===== src/rtl/single_port_ram.sv =====
// 64 x 8 synchronous single-port RAM with a shared address bus and a registered,
// write-through read port. Reset clears only the output register.
module single_port_ram #(
    parameter int DATA_WIDTH = 8,
    parameter int ADDR_WIDTH = 6,
    parameter int DEPTH      = 2 ** ADDR_WIDTH
) (
    input  logic                  clk,
    input  logic                  rst_n,
    input  logic                  we,
    input  logic [ADDR_WIDTH-1:0] addr,
    input  logic [DATA_WIDTH-1:0] data,
    output logic [DATA_WIDTH-1:0] dout
);

    logic [DATA_WIDTH-1:0] mem [DEPTH];

    // NOTE: the array has no reset branch so it maps onto RAM macros; reset only
    // gates the write enable, which keeps stored words intact across a reset.
    always_ff @(posedge clk) begin
        if (rst_n && we) begin
            mem[addr] <= data;
        end
    end

    // NOTE: non-blocking assignments keep the read of mem[addr] from seeing the
    // write made at the same edge; write-through comes from selecting data directly.
    always_ff @(posedge clk) begin
        if (!rst_n) begin
            dout <= '0;
        end else if (we) begin
            dout <= data;
        end else begin
            dout <= mem[addr];
        end
    end

endmodule


===== config.mk =====
export PLATFORM = asap7
export DESIGN_NAME = single_port_ram
export DESIGN_NICKNAME = d
export VERILOG_FILES = /design/src/rtl/single_port_ram.sv
export SDC_FILE = /design/constraint.sdc
export NUM_CORES = 1
export LEC_CHECK = 0
export ABC_AREA = 1
export BUFFER_PORTS_ARGS = -buffer_cell BUFx4_ASAP7_75t_R
export CORE_MARGIN = 1.2
export CORE_UTILIZATION = 47
export CORNER = TC
export DETAILED_ROUTE_END_ITERATION = 6
export PLACE_DENSITY = 0.69
export SYNTH_ARGS = -nofsm -noshare
export SYNTH_HDL_FRONTEND = slang
export SYNTH_SLANG_ARGS = --single-unit
export TNS_END_PERCENT = 5

===== constraint.sdc =====
# times in ps, capacitances in fF
create_clock -name clk -period 215 [get_ports clk]
set_clock_uncertainty 10 [all_clocks]
set_input_delay 21.5 -clock clk [delete_from_list [all_inputs] [get_ports clk]]
set_output_delay 21.5 -clock clk [all_outputs]
set_load 1 [all_outputs]

---- After elaboration in Yosys (flattened, before gate mapping) ----
Memory sizes are Yosys's and may differ from the RTL's. A register that Yosys moved wholly into a read port is not among the register bits.
Cells that the tools add are included.
Widths: inputs -> output; s select.
cells by class
  reductions and logical operators ........ 2
  multiplexer cells ....................... 2
operator list
  cell               number
  $mux 1             2
  $logic_and 1x1->1  1
  $logic_not 1->1    1
word-level totals
  memories kept ........................... 1
  logic and storage cells ................. 5
  register bits after elaboration ......... 0
  bits in writable memories ............... 512
  input bits .............................. 17
memory list
  memory  words  width  rd ports  clocked after memory_dff  wr ports  line  source
  mem     64     8      1         1                         1         16    logic [DATA_WIDTH-1:0] mem [DEPTH];

---- Logic depth before layout (Yosys ltp) ----
Gate-level depths: netlist of the first run.
  depth after elaboration ................. 3
  gate-level depth with buffers ........... 11
  gate-level depth less buffers ........... 8

---- Least setup slack after synthesis of the first run ----
No wires, ideal clock.
  path kind ............................... input -> register
  start ................................... input port addr[2]
  end ..................................... register dout[0], read port of mem
  stages on the path ...................... 11
  setup slack ............................. -27.1 ps
  required time ........................... 184.4 ps
  arrival ................................. 211.6 ps
  path buffers ............................ 3
  cell sequence ........................... BUFx6f -> INVx4 -> NAND2x2 -> BUFx3 -> BUFx4f -> OR3x1 -> NAND2x1 -> OAI21x1 -> NAND2x1 -> NOR2x1 -> AOI21x1
RTL lines
  item             line  source
  start, declared  11    input logic [ADDR_WIDTH-1:0] addr,
  end, declared    13    output logic [DATA_WIDTH-1:0] dout

==> PnR_summary.wiki, run 1 <==
{| class="wikitable"
! Metric !! Value
|-
| Run status || complete, but fails checks
|-
| Violations in the final reports || negative setup slack
|-
| DRC violations left || 0
|-
| Clock-pin slew reported for the worst setup and hold paths after clock tree synthesis || 22 ps
|-
| Hold Path Cell Cnt || 7
|-
| Cell depth of the worst flop-to-flop path || 8
|-
| Die height || 30.99 um
|-
| Async set-or-reset flop fraction in the synthesized netlist || 0%
|-
| Detailed-routing wirelength on M2 || 3.385 mm
|-
| ANT cells || 0
|-
| Power Total || 7737 uW
|-
| Antenna-violating nets left || 0
|-
| Max Cap Violations || 0
|-
| Final HPWL DP || 5.910 mm
|-
| Total M4 wirelength after detailed routing || 811 um
|-
| Total number of clock tree sinks || 520
|-
| Clock tree from TritonCTS || done
|-
| Most frequent cell after synthesis || NOR2x1
|-
| Worst Setup SP || mem[10][0]$_DFFE_PP_
|-
| Vias in the first global route || between 20000 and 25000
|-
| Overall overflow remaining after global route || 0
|-
| Number of warnings issued by yosys || 1
|-
| Critical path peak fanout || 2
|-
| Final setup margin || -16.85 ps
|-
| Share of post-route cells with drive strength above 1 || between 20 and 25%
|-
| Total power per unit cell area || 18050 nW/um^2
|-
| Main area contributors after synthesis || DFFHQNx1 39%, NOR2x1 15%, AO21x1 12%
|-
| Post-Synthesis Net Count || 3109
|-
| Cell type contributing the most total cell area after synthesis || DFFHQNx1
|-
| Post-synthesis cell area || 384.1 um^2
|-
| Final critical delay including setup and external delays || 231.8 ps
|-
| Post-synth top area share || 39.48%
|-
| Layout net count || 3352
|-
| Relative max-transition margin || between 60% and 70%
|-
| Flip-flop cell with the highest count after synthesis || DFFHQNx1
|-
| Top metal layer carrying routed signals || M5
|-
| Average cell area after synthesis || 0.1242 um^2
|-
| Initial cell density of the core || 47.51%
|-
| Max frequency || 4313 MHz
|-
| Kind of path behind the tightest hold check || in -> reg
|-
| GP Congestion || approximately 0.60
|-
| Std cell rows || 105
|-
| Worst reg2reg startpoint || mem[10][0]$_DFFE_PP_
|-
| Die outline area || 960.1 um^2
|-
| Critical path endpoint category || flop
|-
| Vias per inst || 7.135
|-
| DIE WIDTH || 30.99 um
|-
| Maximum number of buffers from clock root to sink || 3
|-
| Area growth from synthesis to layout || 11.62%
|-
| Clock latency of the later-clocked register in the worst-skew pair || between 100 and 150 ps
|-
| Synthesized netlist cell count || between 3000 and 4000
|-
| Synth Register Bits || 520
|-
| Library cell used as clock root buffer || BUFx8
|-
| Transition time of the tightest slew-check pin || 114.6 ps
|-
| Critical path startpoint category || flop
|-
| Count of input and output buffers || 24
|-
| Proportion of synthesized chip area in sequential cells || 39.48%
|-
| Number of buffers created by CTS || 29
|-
| VDD IR-drop max || 8.525 mV
|-
| Worst path arrival time || 307 ps
|-
| Number of detailed-routing iterations run before antenna repair || 4
|-
| Global-route total usage across every layer || 10.57%
|-
| Global-route wire length before repair || approximately 13 mm
|-
| Vias || 25840
|-
| Final setup violation count || 16
|-
| Dpl ws || -70.01 ps
|-
| Starting DRC count in detailed routing || 631
|-
| IO Pins || 25
|-
| Lkg Pwr || approximately 0.4 uW
|-
| HP Start || addr[3]
|-
| Wire length after detailed routing || 8.609 mm
|-
| Max-slew violation count || 0
|-
| Largest net degree at the start of global routing || 44
|-
| RSZ-0062 raised after global routing || true
|-
| Final hold vios || 0
|-
| H-tree levels || 1
|-
| Crit path required time || a little under 300 ps
|-
| M3 wire length || approximately 4.3 mm
|-
| Routed length per instance || 2.378 um
|-
| Library cells used by synthesis || 21
|-
| Most common library cells after synthesis || 671 x NOR2x1, 537 x AO21x1, 520 x DFFHQNx1
|-
| Floorplan Core Area || 808.3 um^2
|-
| Post-route fraction of the period consumed by the critical path || 107.8%
|-
| Startpoint-to-endpoint class of the critical path || reg -> reg
|}
final cells by class:
class / instances / area [um^2]
fill: 3993 / 379.6
timing repair buffer: 503 / 53.17
inverter: 169 / 7.698
tap: 263 / 7.669
multi-input combinational: 2112 / 195.1
clock buffer: 39 / 11.31
sequential: 520 / 151.6
clock inverter: 15 / 2.114
final timing paths:
kind	endpoint	slack, ps
setup / recovery	dout[0]$_SDFF_PN0_	-17
hold reg to reg	mem[40][7]$_DFFE_PP_	57
setup reg to reg	dout[0]$_SDFF_PN0_	-17
hold / removal	dout[7]$_SDFF_PN0_	7
registers in the layout, summed over array words and instances (netlist names):
signal	cells
mem	512
dout	8
metrics by stage:
| stage | hold slack (ps) | TNS (ps) | cell area (um^2) | std cells | util, % |
|---|---|---|---|---|---|
| 3_3_place_gp | 56.20 | -25031 | 412.4 | 3532 | 51.01 |
| 2_1_floorplan | 40.58 | -4869 | 388.5 | 3092 | - |
| 3_5_place_dp | 56.32 | -25086 | 412.4 | 3532 | 51.01 |
| 4_1_cts | 1.051 | -220.9 | 428.5 | 3620 | 53.01 |
| 6_report | 7.201 | -176.2 | 428.7 | 3621 | 53.03 |
| 5_1_grt | 2.534 | -312.2 | 428.7 | 3621 | 53.03 |
layout by cell type, fill, tap and decap left out:
cell type and n:
NAND2x1 311, OR3x1 144, DFFHQNx1 520, BUFx8 3
INVx2 9, OA21x2 7, BUFx24 5, NAND2x2 3
INVx8 1, BUFx2 36, BUFx4 15, BUFx3 300
BUFx16f 26, NOR2x1 671, BUFx10 4, OAI21x1 88
AOI21x1 8, INVx6 2, CKINVDCx10 1, AND3x1 71
INVx3 6, AND2x2 172, NAND3x1 97, NOR2x2 3
CKINVDCx8 1, INVx5 6, BUFx12 1, AO21x1 537
BUFx4f 6, INVx1 157, CKINVDCx5p33 1, BUFx6f 146
layer usage:
metal / global-route usage [%] / vias to the layer above
M1: - / 10280
M2: 25.66 / 14240
M3: 22.27 / 1208
M4: 1.802 / 116
M5: 1.323 / 0
M6: 0 / 0
M7: 0 / -
critical path, cell delays in order, from the launching register on:
cell	delay, ps
DFFHQNx1	56
INVx1	16
NOR2x1	11
OR3x1	33
NAND2x1	18
OAI21x1	12
NAND2x1	22
NOR2x1	18
AOI21x1	13
cell families after synthesis:
| family | Yosys count | share of synthesized area [%] |
|---|---|---|
| compound gates | 640 | 15.33 |
| buf+inv | 460 | 9.726 |
| flops | 520 | 39.48 |
| simple gates | 1472 | 35.46 |
what timing repair did:
item	in CTS	in global routing
hold buffers	34	0
pin swaps	4	1
setup buffers	0	1
endpoints found under the hold margin	427	0
resized for setup	14	4
setup endpoints to repair	16	16
where the power goes:
group          switching (uW)  internal (uW)  total [uW]  leakage [uW]
logic                     764            965        1730         0.262
registers                 270           3490        3760         0.115
clock network            1080           1160        2250        0.0197
Note: power is estimated with default switching activity, not from simulation.
==> inputs of run 2 (changes only) <==
Settings changed: MAX_ROUTING_LAYER set to M5.
==> run 2 against run 1 <==
The flow still finishes with violations (negative setup slack). Final area shrank 0.45%. Hold slack lost 1.7 ps. Sequential power is essentially flat. Maximum frequency shrank 0.42%. Final cell count shrank 0.14%. Die area is the same. Setup slack lost 0.98 ps. Critical endpoint is now dout[2]$_SDFF_PN0_. Largest cell class unchanged.
==> PnR_summary.wiki, run 2 (synthesis results as in run 1) <==
{| class="wikitable"
! Metric !! Value
|-
| Final hold vios || 0
|-
| Final setup violation count || 16
|-
| Global-route total usage across every layer || between 10% and 20%
|-
| Final HPWL DP || ~5.9 mm
|-
| Share of post-route cells with drive strength above 1 || 22.25%
|-
| Floorplan Core Area || 808.3 um^2
|-
| Max frequency || 4295 MHz
|-
| Critical path startpoint category || flop
|-
| Proportion of power drawn by combinational gates || 22.5%
|-
| Crit path required time || 289 ps
|-
| Switch share || 27.35%
|-
| Run status || complete, but fails checks
|-
| Wire length after detailed routing || 8.524 mm
|-
| DRC violations left || 0
|-
| Number of detailed-routing iterations run before antenna repair || 4
|-
| Max-slew violation count || 0
|-
| Starting DRC count in detailed routing || 530
|-
| Footprint of the multi-input gates || slightly below 200 um^2
|-
| Overall overflow remaining after global route || 0
|-
| Library cell used as clock root buffer || BUFx8
|-
| Vias per inst || between 7 and 8
|-
| Clock tree from TritonCTS || done
|-
| Post-route fraction of the period consumed by the critical path || 108.3%
|-
| Total number of clock tree sinks || 520
|-
| Max Cap Violations || 0
|-
| Die outline area || 960.1 um^2
|-
| Vias || roughly 26000
|-
| Largest registers || mem x512, dout x8
|-
| Lkg Pwr || 0.3944 uW
|-
| Maximum number of buffers from clock root to sink || 3
|-
| Routed length per instance || 2.357 um
|-
| Dpl ws || -70.35 ps
|-
| Kind of path behind the tightest hold check || in -> reg
|-
| Largest net degree at the start of global routing || 36
|-
| Transition time of the tightest slew-check pin || 116.0 ps
|-
| Critical path peak fanout || 2
|-
| Number of buffers created by CTS || 29
|-
| Antenna-violating nets left || 0
|-
| Final setup margin || -17.83 ps
|-
| Vias in the first global route || 23710
|-
| Utilization after layout || 52.80%
|-
| M3 wire length || 4.348 mm
|-
| Violations in the final reports || negative setup slack
|-
| Initial cell density of the core || 47.51%
|-
| Clock latency of the later-clocked register in the worst-skew pair || 105 ps
|-
| Clock-pin slew reported for the worst setup and hold paths after clock tree synthesis || roughly 21 ps
|-
| Filler cell count in the final layout || 3984
|-
| Clock share of power || 28.5%
|-
| ANT cells || 0
|-
| Count of input and output buffers || 24
|-
| Critical path endpoint category || flop
|-
| Die height || 30.99 um
|-
| Cell internal pwr || 5575 uW
|-
| VDD IR-drop max || 8.659 mV
|-
| Startpoint-to-endpoint class of the critical path || reg -> reg
|-
| Global-route wire length before repair || 12.97 mm
|-
| Flip-flop count of the largest register after layout || 512
|-
| Top metal layer carrying routed signals || M5
|-
| Relative max-transition margin || 63.76%
|-
| Relative contribution of sequential cells to total power || around half
|-
| Power spent charging and discharging nets || roughly 2100 uW
|-
| Detailed-routing wirelength on M2 || ~3.3 mm
|-
| H-tree levels || 1
|-
| Total M4 wirelength after detailed routing || 743 um
|-
| Area used by sequential logic in the layout || 151.6 um^2
|-
| GP Congestion || between 0.6 and 0.7
|-
| Register with the most flip-flops || mem
|-
| DIE WIDTH || 30.99 um
|-
| RSZ-0062 raised after global routing || true
|-
| Most frequent standard cell in the layout excluding fill and tap cells || NOR2x1
|-
| Std cell rows || 105
|-
| Worst path arrival time || 307 ps
|-
| Final critical delay including setup and external delays || between 200 and 250 ps
|-
| Area growth from synthesis to layout || 11.12%
|-
| IO Pins || 25
|-
| Highest-count cells in the layout ignoring fill and taps || 671 x NOR2x1, 537 x AO21x1, 520 x DFFHQNx1, 311 x NAND2x1, 307 x BUFx3
|-
| Layout net count || ~3300
|-
| Total power per unit cell area || 17980 nW/um^2
|}
run 2: area by class of cell:
class	instances	area share, %
clock buffer	40	2.590
multi-input combinational	2112	45.71
sequential	520	35.53
clock inverter	14	0.3724
timing repair buffer	498	12.21
tap	263	1.797
inverter	169	1.794
run 2: power by group through the flow:
stage | Combinational [uW] | Sequential (uW) | Clock (uW)
after floorplan | 1270 | 3850 | 0
after global placement | 1680 | 3850 | 0
after detailed placement | 1700 | 3860 | 0
after CTS | 1720 | 3770 | 2200
after global routing | 1800 | 3780 | 2280
final | 1720 | 3760 | 2190
run 2: worst paths after layout:
path                            slack [ps]              endpoint            startpoint  depth (start not counted)
worst max-delay path                   -18    dout[2]$_SDFF_PN0_   mem[0][2]$_DFFE_PP_                          7
worst min register to register          57  mem[40][7]$_DFFE_PP_  mem[40][7]$_DFFE_PP_                          2
worst min-delay path                     6  mem[25][1]$_DFFE_PP_               data[1]                          5
worst max register to register         -18    dout[2]$_SDFF_PN0_   mem[0][2]$_DFFE_PP_                          7
run 2: layer usage:
metal  global-route usage (%)  up-vias
M5                     0.9926        0
M6                          -        0
M3                      22.89     1250
M2                      25.59    14100
M1                          -    10270
M4                      1.060       79
M7                          -        -
run 2: metrics by stage:
stage	cells	setup TNS [ps]	power (uW)	hold WS (ps)	instance area [um^2]
floorplan	3092	-4869	5119	40.58	388.5
global placement	3528	-26083	5529	56.05	411.4
detailed placement	3528	-26336	5555	56.67	411.4
CTS	3614	-204.5	7684	1.017	426.6
global route	3616	-306.5	7856	0.5218	426.8
finish	3616	-176.8	7674	5.532	426.8
run 2: worst max-delay path: stages (launching register included):
cell and delay, ps:
DFFHQNx1 59, NAND2x1 22, NAND3x1 12, NAND2x1 22
OAI21x1 18, NAND3x1 31, NOR2x1 20, AOI21x1 14
run 2: what timing repair did:
item | 4_1_cts | 5_1_grt
resized for setup | 10 | 2
cloned | 0 | 0
endpoints found under the hold margin | 448 | 0
setup buffers | 0 | 2
pin swaps | 7 | 2
endpoints found under the setup margin | 16 | 16
hold buffers | 32 | 0
==> inputs of run 3 (changes only) <==
Settings changed: PLACE_DENSITY 0.69 to 0.67.
Clock period 215 ps to 280 ps, I/O delays scaled along.
==> run 3 against run 2 <==
The run now ends clean. Non-clock buffer count is 239 lower. Hold slack worse by 0.33 ps. Sequential share of layout area is 1.9 points higher. Clock-buffer cell count stayed put. Clock power is 25% lower. Sequential power is 23% lower. Die area stayed put. Core utilization is 2.7 points lower. Wire length is 3.9% lower. Critical path depth is 5 lower. Critical path type is now reg -> out. Largest cell class unchanged. Highest routed layer unchanged.
==> PnR_summary.wiki, run 3 (synthesis results as in run 1) <==
{| class="wikitable"
! Metric !! Value
|-
| Routed length per instance || 2.426 um
|-
| Post-route fraction of the period consumed by the critical path || 89.58%
|-
| Max Cap Violations || 0
|-
| Power Total || around 5700 uW
|-
| Std cell rows || 105
|-
| FF-to-FF setup slack || 31 ps
|-
| M3 wire length || 3.951 mm
|-
| RSZ-0062 raised after global routing || false
|-
| Global-route wire length before repair || 12.39 mm
|-
| HP Start || we
|-
| IO Pins || 25
|-
| Count of input and output buffers || 24
|-
| Final HPWL DP || about 5.5 mm
|-
| Library cell used as clock root buffer || BUFx8
|-
| Area growth from synthesis to layout || 5.440%
|-
| Cell depth of the worst flop-to-flop path || 9
|-
| Flip-flop count of the largest register after layout || 512
|-
| Highest-count cells in the layout ignoring fill and taps || 671 x NOR2x1, 537 x AO21x1, 520 x DFFHQNx1, 311 x NAND2x1, 172 x AND2x2
|-
| Count of buffer and inverter cells on the critical path || 2
|-
| Register with the most flip-flops || mem
|-
| Standard cell with the maximum stage delay on the critical path || DFFHQNx1
|-
| Largest registers || mem x512, dout x8
|-
| Worst path arrival time || between 200 and 250 ps
|-
| Antenna-violating nets left || 0
|-
| Number of detailed-routing iterations run before antenna repair || 4
|-
| DIE WIDTH || 30.99 um
|-
| Setup Fix Bufs, Post-CTS || 0
|-
| Global-route total usage across every layer || 13.08%
|-
| Lkg Pwr || 0.3583 uW
|-
| Total power per unit cell area || 13960 nW/um^2
|-
| Overall overflow remaining after global route || 0
|-
| Clock-pin slew reported for the worst setup and hold paths after clock tree synthesis || between 20 and 25 ps
|-
| Critical path startpoint category || flop
|-
| Cell chain of the critical path || INVx1, BUFx4
|-
| Clock tree from TritonCTS || done
|-
| Worst r2r dst || dout[3]$_SDFF_PN0_
|-
| Largest stage delay on the critical path || about 57 ps
|-
| Number of gates given a new drive strength after cts || 0
|-
| Top metal layer carrying routed signals || M5
|-
| Die outline area || 960.1 um^2
|-
| Total number of clock tree sinks || 520
|-
| Total M4 wirelength after detailed routing || 658 um
|-
| Share of post-route cells with drive strength above 1 || 16.16%
|-
| Max-slew violation count || 0
|-
| VDD IR-drop max || about 6.0 mV
|-
| Layout net count || 3108
|-
| Utilization after layout || between 50% and 60%
|-
| Crit path required time || 242 ps
|-
| GP Congestion || 0.6597
|-
| Startpoint-to-endpoint class of the critical path || reg -> out
|-
| Run status || completed
|-
| Maximum number of buffers from clock root to sink || 3
|-
| Max frequency || 3987 MHz
|-
| Critical path's top delay family || flip-flops
|-
| Vias in the first global route || 22000
|-
| Detailed-routing wirelength on M2 || 3.488 mm
|-
| H-tree levels || 1
|-
| Critical path endpoint category || output pin
|-
| Transition time of the tightest slew-check pin || 141.5 ps
|-
| Post-cts hold buffer count || 35
|-
| Wire length after detailed routing || just over 8 mm
|-
| Relative max-transition margin || 55.78%
|-
| Final critical delay including setup and external delays || 250.8 ps
|-
| Kind of path behind the tightest hold check || in -> reg
|-
| Die height || 30.99 um
|-
| Final hold vios || 0
|-
| Vias || 24450
|-
| Worst reg2reg startpoint || mem[16][3]$_DFFE_PP_
|-
| Hold slack final || ~5.2 ps
|-
| Final setup violation count || 0
|-
| Clock latency of the later-clocked register in the worst-skew pair || 107 ps
|-
| Fin Setup TNS || 0 ps
|-
| Critical path peak fanout || 1
|-
| Hold worst-path end || dout[6]$_SDFF_PN0_
|-
| Most frequent standard cell in the layout excluding fill and tap cells || NOR2x1
|-
| Initial cell density of the core || 47.51%
|-
| DRC violations left || 0
|-
| Starting DRC count in detailed routing || 555
|-
| Number of buffers created by CTS || 29
|-
| Vias per inst || 7.243
|-
| Largest net degree at the start of global routing || 52
|-
| Floorplan Core Area || 808.3 um^2
|-
| Hold Path Cell Cnt || 6
|-
| ANT cells || 0
|}
-- run 3: cell count changes in the layout (fill, tap and decap cells not counted), sizes merged --
| cell | before | now |
|---|---|---|
| BUF | 538 | 299 |
| INV | 182 | 181 |
-- run 3: report_power, final --
| part | total, uW | leakage [uW] | switching [uW] | internal, uW |
|---|---|---|---|---|
| Combinational | 1100 | 0.225 | 520 | 575 |
| Clock | 1650 | 0.0185 | 803 | 845 |
| Sequential | 2910 | 0.115 | 227 | 2680 |
| Total | 5650 | 0.358 | 1550 | 4100 |
-- run 3: worst max path at each step --
stage,startpoint,end,slack (ps),depth (start not counted)
after global placement,addr[0],dout[0]$_SDFF_PN0_,-10,10
after global routing,dout[1]$_SDFF_PN0_,dout[1],18,2
after detailed placement,addr[0],dout[0]$_SDFF_PN0_,-13,10
after floorplan,addr[2],dout[0]$_SDFF_PN0_,31,11
final,dout[6]$_SDFF_PN0_,dout[6],29,2
after CTS,dout[1]$_SDFF_PN0_,dout[1],22,2
-- run 3: cell type report --
class / instances / area [um^2]
multi-input combinational: 2112 / 195.1
inverter: 169 / 7.567
clock buffer: 40 / 10.91
clock inverter: 13 / 1.429
timing repair buffer: 259 / 30.68
fill: 3932 / 403.4
tap: 263 / 7.669
sequential: 520 / 151.6
-- run 3: tightest hold or removal path, delay by kind of cell --
| family | cells | cell delay (ps) |
|---|---|---|
| buffers and inverters | 4 | 76 |
| AOI/OAI and AO/OA | 2 | 29 |
-- run 3: routing by layer --
metal	vias up	track usage, %
M1	9786	-
M2	13440	25.93
M3	1154	20.62
M4	73	1.096
M5	0	0.9677
M6	0	-
M7	-	-
-- run 3: through the flow --
step	worst slack [ps]	area [um^2]	instances
after floorplan	31.35	384.1	3092
after global placement	-10.46	390.1	3288
after detailed placement	-13.17	390.1	3288
after CTS	22.06	405.0	3376
after global routing	18.33	405.0	3376
final	29.19	405.0	3376
